**src/rtl/mc_cu.sv**
```systemverilog
// Multicycle control unit for a MIPS-subset datapath: five-phase FSM with
// optional memory handshake, trap state and a retired-instruction counter.
//
// state | meaning
// IF    | fetch instruction, PC <= PC + 4
// ID    | decode, branch target into ALU register, jumps complete here
// EXE   | ALU operation; branches resolve here
// MEM   | data memory access via ALU result address
// WB    | register-file write
// TRAP  | illegal instruction seen; held until reset
module mc_cu #(
    parameter int MEM_HANDSHAKE = 1,
    parameter int CNT_W         = 32
) (
    input  logic             clock,
    input  logic             resetn,
    input  logic [5:0]       op,
    input  logic [5:0]       func,
    input  logic             z,
    input  logic             mem_rdy,
    output logic             wpc,
    output logic             wir,
    output logic             wmem,
    output logic             wreg,
    output logic             iord,
    output logic             regrt,
    output logic             m2reg,
    output logic             shift,
    output logic             sext,
    output logic             jal,
    output logic             alusrca,
    output logic [1:0]       alusrcb,
    output logic [3:0]       aluc,
    output logic [1:0]       pcsource,
    output logic [2:0]       state,
    output logic             illegal,
    output logic [CNT_W-1:0] instret
);

    typedef enum logic [2:0] {
        S_IF   = 3'd0,
        S_ID   = 3'd1,
        S_EXE  = 3'd2,
        S_MEM  = 3'd3,
        S_WB   = 3'd4,
        S_TRAP = 3'd7
    } state_t;

    state_t cur, nxt;

    logic r_type;
    logic i_add, i_sub, i_and, i_or, i_xor, i_sll, i_srl, i_sra, i_jr;
    logic i_addi, i_andi, i_ori, i_xori, i_lw, i_sw, i_beq, i_bne, i_lui, i_j, i_jal;
    logic is_shift, is_rr, is_imm, is_legal, mem_done;
    logic [3:0] exe_aluc;

    assign r_type = (op == 6'b000000);
    assign i_add  = r_type && (func == 6'b100000);
    assign i_sub  = r_type && (func == 6'b100010);
    assign i_and  = r_type && (func == 6'b100100);
    assign i_or   = r_type && (func == 6'b100101);
    assign i_xor  = r_type && (func == 6'b100110);
    assign i_sll  = r_type && (func == 6'b000000);
    assign i_srl  = r_type && (func == 6'b000010);
    assign i_sra  = r_type && (func == 6'b000011);
    assign i_jr   = r_type && (func == 6'b001000);
    assign i_addi = (op == 6'b001000);
    assign i_andi = (op == 6'b001100);
    assign i_ori  = (op == 6'b001101);
    assign i_xori = (op == 6'b001110);
    assign i_lw   = (op == 6'b100011);
    assign i_sw   = (op == 6'b101011);
    assign i_beq  = (op == 6'b000100);
    assign i_bne  = (op == 6'b000101);
    assign i_lui  = (op == 6'b001111);
    assign i_j    = (op == 6'b000010);
    assign i_jal  = (op == 6'b000011);

    assign is_shift = i_sll | i_srl | i_sra;
    assign is_rr    = i_add | i_sub | i_and | i_or | i_xor | is_shift;
    assign is_imm   = i_addi | i_andi | i_ori | i_xori | i_lui;
    assign is_legal = is_rr | i_jr | is_imm | i_lw | i_sw | i_beq | i_bne | i_j | i_jal;
    assign mem_done = (MEM_HANDSHAKE == 0) || mem_rdy;

    always_comb begin
        exe_aluc = 4'b0000;
        if (i_sub || i_beq || i_bne)  exe_aluc = 4'b0100;
        else if (i_and || i_andi)     exe_aluc = 4'b0001;
        else if (i_or || i_ori)       exe_aluc = 4'b0101;
        else if (i_xor || i_xori)     exe_aluc = 4'b0010;
        else if (i_lui)               exe_aluc = 4'b0110;
        else if (i_sll)               exe_aluc = 4'b0011;
        else if (i_srl)               exe_aluc = 4'b0111;
        else if (i_sra)               exe_aluc = 4'b1111;
    end

    always_ff @(posedge clock or negedge resetn) begin
        if (!resetn) cur <= S_IF;
        else         cur <= nxt;
    end

    always_comb begin
        nxt      = cur;
        wpc      = 1'b0;
        wir      = 1'b0;
        wmem     = 1'b0;
        wreg     = 1'b0;
        iord     = 1'b0;
        regrt    = 1'b0;
        m2reg    = 1'b0;
        shift    = 1'b0;
        sext     = 1'b0;
        jal      = 1'b0;
        alusrca  = 1'b0;
        alusrcb  = 2'b00;
        aluc     = 4'b0000;
        pcsource = 2'b00;
        illegal  = 1'b0;
        case (cur)
            S_IF: begin
                alusrcb = 2'b01;
                if (mem_done) begin
                    wir = 1'b1;
                    wpc = 1'b1;
                    nxt = S_ID;
                end
            end
            S_ID: begin
                alusrcb = 2'b11;
                sext    = 1'b1;
                if (i_j || i_jal) begin
                    wpc      = 1'b1;
                    pcsource = 2'b11;
                    wreg     = i_jal;
                    jal      = i_jal;
                    nxt      = S_IF;
                end else if (i_jr) begin
                    wpc      = 1'b1;
                    pcsource = 2'b10;
                    nxt      = S_IF;
                end else if (!is_legal) begin
                    nxt = S_TRAP;
                end else begin
                    nxt = S_EXE;
                end
            end
            S_EXE: begin
                shift   = is_shift;
                alusrca = ~is_shift;
                alusrcb = (is_rr || i_beq || i_bne) ? 2'b00 : 2'b10;
                sext    = i_addi | i_lw | i_sw | i_beq | i_bne;
                aluc    = exe_aluc;
                if (i_beq || i_bne) begin
                    pcsource = 2'b01;
                    wpc      = (i_beq & z) | (i_bne & ~z);
                    nxt      = S_IF;
                end else if (i_lw || i_sw) begin
                    nxt = S_MEM;
                end else begin
                    nxt = S_WB;
                end
            end
            S_MEM: begin
                iord = 1'b1;
                // The store strobe only fires in the cycle memory accepts it
                if (mem_done) begin
                    wmem = i_sw;
                    nxt  = i_sw ? S_IF : S_WB;
                end
            end
            S_WB: begin
                wreg  = 1'b1;
                m2reg = i_lw;
                regrt = is_imm | i_lw;
                nxt   = S_IF;
            end
            S_TRAP: begin
                illegal = 1'b1;
            end
            default: nxt = S_IF;
        endcase
    end

    always_ff @(posedge clock or negedge resetn) begin
        if (!resetn)                         instret <= '0;
        else if (nxt == S_IF && cur != S_IF) instret <= instret + CNT_W'(1);
    end

    assign state = cur;

endmodule

```
**config.mk**
```make
export PLATFORM = asap7
export DESIGN_NAME = mc_cu
export DESIGN_NICKNAME = d
export VERILOG_FILES = /design/src/rtl/mc_cu.sv
export SDC_FILE = /design/constraint.sdc
export NUM_CORES = 1
export LEC_CHECK = 0
export ABC_AREA = 1
export BUFFER_PORTS_ARGS = -buffer_cell BUFx2_ASAP7_75t_R
export CORE_MARGIN = 2
export CORE_UTILIZATION = 40
export CORNER = BC
export CTS_BUF_LIST = BUFx4_ASAP7_75t_R
export DETAILED_ROUTE_END_ITERATION = 16
export GPL_TIMING_DRIVEN = 1
export PLACE_DENSITY = 0.65
export REMOVE_ABC_BUFFERS = 1
export SLEW_MARGIN = 20
export SYNTH_ARGS = -nofsm -noshare
export SYNTH_HDL_FRONTEND = slang
export SYNTH_SLANG_ARGS = --single-unit
```
**constraint.sdc**
```tcl
# times in ps, capacitances in fF
create_clock -name clock -period 205 [get_ports clock]
set_input_delay 41 -clock clock [delete_from_list [all_inputs] [get_ports clock]]
set_output_delay 41 -clock clock [all_outputs]
set_load 1 [all_outputs]
```
==> flow_summary.toml, run 1 <==
[detailed_routing]
drcViolationCount = 0
wirelength_um = 1120
final_antenna_net_count = 0
drtPass1Iterations = 4
vias_per_cell = 6.00
wl_per_cell_um = 1.73
vias = 3864
first_iter_violations = 82

[timing]
period_minus_slack_ps = 229
rsz0062_at_grt = "true"
worst_slack_ps = -24.0
finalHoldViolations = 0
setup-tns-final_ps = -820
finalCritPeriodShare_pct = 112
slew_headroom_pct = 60.1
setup_viol = 50
slew_viol_final = 0
tightest_slew_ps = 128
skew_ps = 2.60
timing.fmax_mhz = 4370

[clock_network]
clk_latency_ps = 41
numCtsBuffers = 5
h-tree-depth = 2
cts_num_sinks = 35
cts_hold_buf = 0
cts_root_buf = "BUFx4"
cts_tree = "done"
path_clk_slew_ps = 16
clock_path_buffers = 2

[setup_path]
arrival_ps = 188
path_buf_inv = 4
max_stage_delay_ps = 47
cp_slowest_cell = "DFFASRHQNx1"
critPathCaptureType = "primary output"
worstPathCellList = "BUFx3, AND3x1, INVx1, BUFx3, NOR2x2, AND2x2, BUFx3"
crit_path_max_fanout = 3
cp.required_ps = 164
cp_top_family = "buffers and inverters"
rr_endpoint = "instret[21]"
critPathLaunchType = "flip-flop"
regToRegSetupSlack_ps = -22
criticalPathCategory = "flip-flop to primary output"
r2r_cells = 13
r2r-start = "state[1]"
cp_common_cell = "BUFx3"

[power_and_ir_drop]
p_per_area_nw_per_um2 = 26400
finalPower_mw = 1.80
peakVddDrop_mv = 13.6
p_leak_nw = 43.9

[die]
fp.dieW_um = 15.0
core_um2 = 118
rows = 40
ios = 71
start_util_pct = 40.9
die-area_um2 = 224
die_y_um = 15.0

[final_layout]
postLayoutCellArea_um2 = 68.3
antenna_cells = 0
final_nets = 579
drive_gt1_share_pct = 45.4
nFillCells = 599
area_growth_pct = 41.6
layoutNonFillerInstCount = 644

[synthesis]
synth_top_area_share_pct = 27.5
synth_seq_cells = 35
synthTopCellsByCount = "OAI21x1 (69), INVx1 (49), NOR2x1 (39)"
synthFlopType = "DFFASRHQNx1"
netlist_instances = 373
yosys_warnings = 1
syn_area_um2 = 48.2
yosysMostFrequentCell = "OAI21x1"
postSynthAreaPerCell_um2 = 0.129
synth_cell_type_count = 35
synthTopCellsByArea = "DFFASRHQNx1 (28%), OAI21x1 (17%), XOR2x2 (10%)"
synth_area_leader_cell = "DFFASRHQNx1"
seq_area_frac_synth_pct = 27.5
ys_async_sr_fraction_pct = 100

[global_routing]
grt_first_pass_wirelength_um = 1850
grt_use_total_pct = 6.06
gr-total-overflow = 0
grt_max_degree = 36
grt_pass1_vias = 3848

[run_status]
violations = "setup timing"
status = "complete, but fails checks"

[placed_design]
place_inst = 600
gp_congestion = 0.548
hpwl_um = 845
io_buffers = 70
dpl-instance-area_um2 = 60.9

[run]
maxCapViolations = 0

[worst_hold_path]
hp-class = "input port to asynchronous set/reset pin"
==> cells by family after synthesis <==
| group | after synthesis | share of synthesized area, % |
|---|---|---|
| AND/OR/NAND/NOR | 142 | 31.0 |
| XOR/XNOR | 32 | 10.6 |
| other | 1 | 0.0907 |
| flip-flops | 35 | 27.5 |
| AO/OA/AOI/OAI | 88 | 21.2 |
| buffers and inverters | 75 | 9.62 |
==> cells in the final DEF (no fill, tap or decap), types with 4 or more instances in the layout <==
cell type     n
BUFx2        48
AND3x1       18
BUFx12f       5
OR4x1         7
INVx1        46
AND2x4        4
NOR2x1       34
INVx2        15
BUFx4         7
AOI21x1       4
BUFx6f       25
NAND2x1      26
OAI21x1      69
NOR2x2       12
NAND3x1       9
DFFASRHQNx1  35
AO21x1        7
TIEHIx1      35
BUFx4f        4
NOR3x1        8
BUFx3        77
XOR2x2       31
AND2x2        7
==> cell type report <==
type                    instances  area, µm²  share of cell area, %
clock buffers                   7      0.714                   1.05
flip-flops and latches         35       13.3                   19.4
clock inverters                 1     0.0583                 0.0854
repair buffers                159       15.7                   22.9
multi-input cells             262       31.4                   46.0
inverters                      65       3.32                   4.87
tie cells                      35       1.53                   2.24
well taps                      80       2.33                   3.42
==> report_power, final <==
part	leakage, nW	internal, mW	switching (mW)
Clock	0.565	0.0830	0.0893
Combinational	39.8	0.717	0.693
Sequential	3.56	0.200	0.0205
==> state kept, by name (all words and copies together), names as in the netlist <==
| signal | flops |
|---|---|
| instret | 32 |
| state | 3 |
==> per-layer routing <==
metal / track usage, % / wire [µm]
M6: 0 / 0
M3: 12.7 / 562
M2: 13.4 / 430
M5: 1.36 / 41
M7: 0 / 0
M4: 1.75 / 81
==> worst max-delay path by stage <==
stage	end	cells after the start	start	slack, ps
after floorplan	instret[0]	11	func[5]	-70
after global placement	instret[11]	12	op[5]	-21
after detailed placement	instret[30]	13	func[5]	-24
after CTS	jal	7	state[2]	-24
after global routing	jal	7	state[2]	-32
final	jal	7	state[2]	-24
==> timing repair <==
item	in CTS	in global routing
cloned	8	1
setup buffers	21	11
gates resized for setup	77	18
hold endpoints to repair	0	0
pin swaps	41	19
endpoints found under the setup margin	49	51
==> stage by stage <==
step / worst slack (ps) / hold slack [ps] / util, %
after floorplan: -69.6 / 24.1 / -
after global placement: -21.3 / 52.1 / 51.7
after detailed placement: -23.7 / 52.9 / 51.7
after CTS: -24.1 / 19.0 / 57.2
after global routing: -31.7 / 19.0 / 58.0
final: -24.0 / 15.5 / 58.0
(Power assumes the default switching activity.)
==> run 2: changes to the inputs <==
--- a/config.mk
+++ b/config.mk
@@ -7,6 +7,7 @@
 export LEC_CHECK = 0
 export ABC_AREA = 1
 export BUFFER_PORTS_ARGS = -buffer_cell BUFx2_ASAP7_75t_R
+export CORE_ASPECT_RATIO = 0.75
 export CORE_MARGIN = 2
 export CORE_UTILIZATION = 40
 export CORNER = BC
==> flow_summary.toml, run 2 (synthesis results as in run 1) <==
[timing]
setup_viol = 50
period_minus_slack_ps = 237
finalHoldViolations = 0
slew_viol_final = 0
rsz0062_at_grt = "true"
worst_slack_ps = -31.8
tightest_slew_ps = 141
skew_ps = 2.39
slew_headroom_pct = 55.8
finalCritPeriodShare_pct = 116
timing.fmax_mhz = 4220

[clock_network]
clock_path_buffers = 2
cts_tree = "done"
path_clk_slew_ps = 17
h-tree-depth = 2
cts_root_buf = "BUFx4"
clk_latency_ps = 42
cts_hold_buf = 0
cts_num_sinks = 35
numCtsBuffers = 5

[final_layout]
antenna_cells = 0
postLayoutCellArea_um2 = 65.5
multi_input_area_um2 = 30.9
area_growth_pct = 35.8
top_register = "instret"
drive_gt1_share_pct = 42.3
layout_commonest_cell = "OAI21x1"
regArea_um2 = 13.3
nFillCells = 579
final_nets = 564
mostFrequentLayoutCells = "OAI21x1 (69), BUFx3 (61), BUFx2 (54), INVx1 (49), NOR2x1 (36)"
largest_register_ff_count = 32

[power_and_ir_drop]
p_sw_share_pct = 47.0
peakVddDrop_mv = 8.26
p_per_area_nw_per_um2 = 25800
power_frac_comb_pct = 77.2
finalPower_mw = 1.69
p_clk_share_pct = 9.8
p_int_mw = 0.895
p_seq_share_pct = 13.1
switchingPower_mw = 0.793
p_leak_nw = 41.3

[placed_design]
io_buffers = 70
dpl-instance-area_um2 = 60.7
gp_congestion = 0.568
hpwl_um = 906
post-place-ws_ps = -23.2

[detailed_routing]
drcViolationCount = 0
vias_per_cell = 6.31
wl_m2_um = 482
vias = 3891
wl_per_cell_um = 1.85
route.m4.wl_um = 101
dr_wl_m3_um = 514
first_iter_violations = 70
drtPass1Iterations = 3
final_antenna_net_count = 0
wirelength_um = 1140

[setup_path]
r2r-start = "state[1]"
path_buf_inv = 4
crit_path_max_fanout = 2
criticalPathCategory = "flip-flop to primary output"
regToRegSetupSlack_ps = -27
critPathCaptureType = "primary output"
worstPathCellList = "BUFx3, OR3x1, BUFx6f, BUFx6f, AO21x1, NAND2x1, BUFx3"
critPathLaunchType = "flip-flop"
cp_top_family = "buffers and inverters"
arrival_ps = 196
max_stage_delay_ps = 45
rr_endpoint = "instret[18]"
cp.required_ps = 164
r2r_cells = 12
cp_slowest_cell = "DFFASRHQNx1"

[run_status]
violations = "setup timing"
status = "complete, but fails checks"

[die]
core_um2 = 116
die-area_um2 = 225
rows = 34
fp.dieW_um = 16.7
ios = 71
start_util_pct = 41.7
die_y_um = 13.5

[worst_hold_path]
hp-class = "input port to asynchronous set/reset pin"

[global_routing]
gr-total-overflow = 0
grt_use_total_pct = 6.05
grt_first_pass_wirelength_um = 1800
grt_pass1_vias = 3622
grt_max_degree = 36

[run]
maxCapViolations = 0
-- run 2: worst max-delay path by stage --
stage                     startpoint           to  slack [ps]  depth (start not counted)
after floorplan              func[5]   instret[0]         -70                         11
after global placement         op[5]  instret[31]         -21                         12
after detailed placement       op[5]  instret[11]         -23                         12
after CTS                   state[1]         sext         -32                          7
after global routing        state[1]         sext         -39                          7
final                       state[1]         sext         -32                          7
-- run 2: layout make-up --
class	count	share of cell area, %
clock buffers	5	0.779
repair buffers	144	21.1
flip-flops and latches	35	20.3
inverters	65	4.99
tie cells	35	2.34
multi-input cells	262	47.1
clock inverters	3	0.356
well taps	68	3.03
-- run 2: routing by layer --
layer	GRT usage [%]	share of wire (%)
M2	14.5	42
M3	11.3	45
M4	2.07	8.9
M5	1.59	3.6
M6	0	0
M7	0	0
-- run 2: repair_timing --
item | in CTS | in global routing
gates cloned | 4 | 2
setup endpoints to repair | 49 | 49
pin swaps | 22 | 32
gates resized for setup | 50 | 8
setup buffers | 11 | 3
hold endpoints to repair | 0 | 0
-- run 2: power groups by stage --
| stage | sequential [mW] | combinational, mW | clock, mW |
|---|---|---|---|
| CTS | 0.220 | 1.25 | 0.168 |
| global route | 0.222 | 1.35 | 0.176 |
| detailed placement | 0.231 | 0.992 | 0 |
| floorplan | 0.238 | 0.566 | 0 |
| global placement | 0.231 | 0.990 | 0 |
| finish | 0.220 | 1.30 | 0.165 |
-- run 2: metrics by stage --
step	hold WS, ps	instances	util [%]	TNS, ps
2_1_floorplan	24.1	397	-	-2197
3_3_place_gp	53.2	589	52.6	-717
3_5_place_dp	53.3	589	52.6	-774
4_1_cts	17.9	612	56.1	-705
5_1_grt	12.6	617	56.7	-1524
6_report	10.1	617	56.7	-1215
==> run 3: changes to the inputs <==
--- a/config.mk
+++ b/config.mk
@@ -14,7 +14,6 @@
 export CTS_BUF_LIST = BUFx4_ASAP7_75t_R
 export DETAILED_ROUTE_END_ITERATION = 16
 export GPL_TIMING_DRIVEN = 1
-export PLACE_DENSITY = 0.65
 export REMOVE_ABC_BUFFERS = 1
 export SLEW_MARGIN = 20
 export SYNTH_ARGS = -nofsm -noshare
==> flow_summary.toml, run 3 (synthesis results as in run 1) <==
[run_status]
status = "complete, but fails checks"
violations = "setup timing"

[power_and_ir_drop]
p_per_area_nw_per_um2 = 25500
p_leak_nw = 42.5
peakVddDrop_mv = 8.15

[placed_design]
place_inst = 591
gp_congestion = 0.539
io_buffers = 70
hpwl_um = 918

[final_layout]
layout_commonest_cell = "OAI21x1"
final_nets = 568
utilization_pct = 57.4
largest_register_ff_count = 32
top_register = "instret"
area_growth_pct = 37.5
antenna_cells = 0
layoutNonFillerInstCount = 619
regArea_um2 = 13.3
mostFrequentLayoutCells = "OAI21x1 (69), BUFx3 (63), BUFx2 (54), INVx1 (48)"
drive_gt1_share_pct = 43.6
multi_input_area_um2 = 31.3
nFillCells = 635

[detailed_routing]
vias_per_cell = 6.41
drcViolationCount = 0
wirelength_um = 1190
vias = 3969
wl_per_cell_um = 1.92
drtPass1Iterations = 3
final_antenna_net_count = 0
first_iter_violations = 91

[global_routing]
gr-total-overflow = 0
grt_use_total_pct = 6.43
use_m3_pct = 12.0
grt_max_degree = 36
gr-max-usage-layer = "M2"
grt_first_pass_wirelength_um = 1880
m2_usage_pct = 15.1
grt_pass1_vias = 3680
m4_usage_pct = 2.46

[timing]
slew_viol_final = 0
skew_ps = 2.68
whs_ps = 19.7
rsz0062_at_grt = "true"
finalCritPeriodShare_pct = 116
worst_slack_ps = -32.0
period_minus_slack_ps = 237
finalHoldViolations = 0
setup_viol = 49
setup-tns-final_ps = -901
timing.fmax_mhz = 4220
slew_headroom_pct = 60.6
tightest_slew_ps = 126

[clock_network]
clk_latency_ps = 42
clock_path_buffers = 2
cts_num_sinks = 35
cts_root_buf = "BUFx4"
numCtsBuffers = 5
path_clk_slew_ps = 16
h-tree-depth = 2
cts_tree = "done"

[setup_path]
criticalPathCategory = "flip-flop to primary output"
max_stage_delay_ps = 45
critPathCaptureType = "primary output"
crit_path_max_fanout = 2
critPathLaunchType = "flip-flop"
cp.required_ps = 164
arrival_ps = 196
cp_slowest_cell = "DFFASRHQNx1"
worstPathCellList = "BUFx3, OR3x1, BUFx6f, BUFx6f, AO21x1, NAND2x1, BUFx3"
regToRegSetupSlack_ps = -19

[die]
core_um2 = 116
ios = 71
fp.dieW_um = 16.7
rows = 34
die-area_um2 = 225
die_y_um = 13.5
start_util_pct = 41.7

[run]
maxCapViolations = 0

[worst_hold_path]
hp-class = "input port to asynchronous set/reset pin"
[run 3: final timing paths]
kind	startpoint	endpoint	depth (start not counted)
max in group asynchronous	resetn	instret[10]	1
setup / recovery	state[1]	sext	7
min in group clock	mem_rdy	state[0]	2
hold / removal	resetn	instret[31]	1
setup reg to reg	state[2]	instret[24]	11
hold reg to reg	instret[31]	instret[31]	3
[run 3: layout make-up]
cell class | instances | area share, %
flip-flops and latches | 35 | 20.0
multi-input cells | 262 | 47.3
inverters | 65 | 4.99
well taps | 68 | 2.99
repair buffers | 148 | 21.5
clock buffers | 6 | 0.923
tie cells | 35 | 2.31
[run 3: metal layers]
layer | vias up | wire length, µm
M7 | - | 0
M6 | 0 | 0
M5 | 0 | 51
M4 | 57 | 124
M3 | 240 | 536
M2 | 2148 | 477
M1 | 1524 | -
[run 3: where the power goes]
group	leakage, nW	internal [mW]	switching [mW]	total (mW)
sequential	3.56	0.201	0.0198	0.220
combinational	38.5	0.637	0.677	1.31
clock	0.457	0.0701	0.0834	0.154
total	42.5	0.908	0.781	1.69
[run 3: through the flow]
step                      total power, mW  cell area, µm²  setup WS [ps]
after floorplan                     0.804            48.3          -69.6
after global placement               1.23            61.0          -21.2
after detailed placement             1.22            61.0          -23.0
after CTS                            1.66            65.4          -31.1
after global routing                 1.75            66.3          -37.8
final                                1.69            66.3          -32.0
[run 3: worst max-delay path, delay by kind of cell, from the launching register on]
family,cells,cell delay (ps)
buffers and inverters,4,60
and+or+nand+nor,2,32
AOI/OAI and AO/OA,1,16
DFF,1,45
[run 3: timing repair]
| item | CTS | global route |
|---|---|---|
| pin swaps | 41 | 22 |
| gates cloned | 7 | 0 |
| setup buffers | 13 | 4 |
| endpoints found under the hold margin | 0 | 0 |
| hold buffers | 0 | 0 |
| setup endpoints to repair | 49 | 50 |
| gates resized for setup | 51 | 19 |
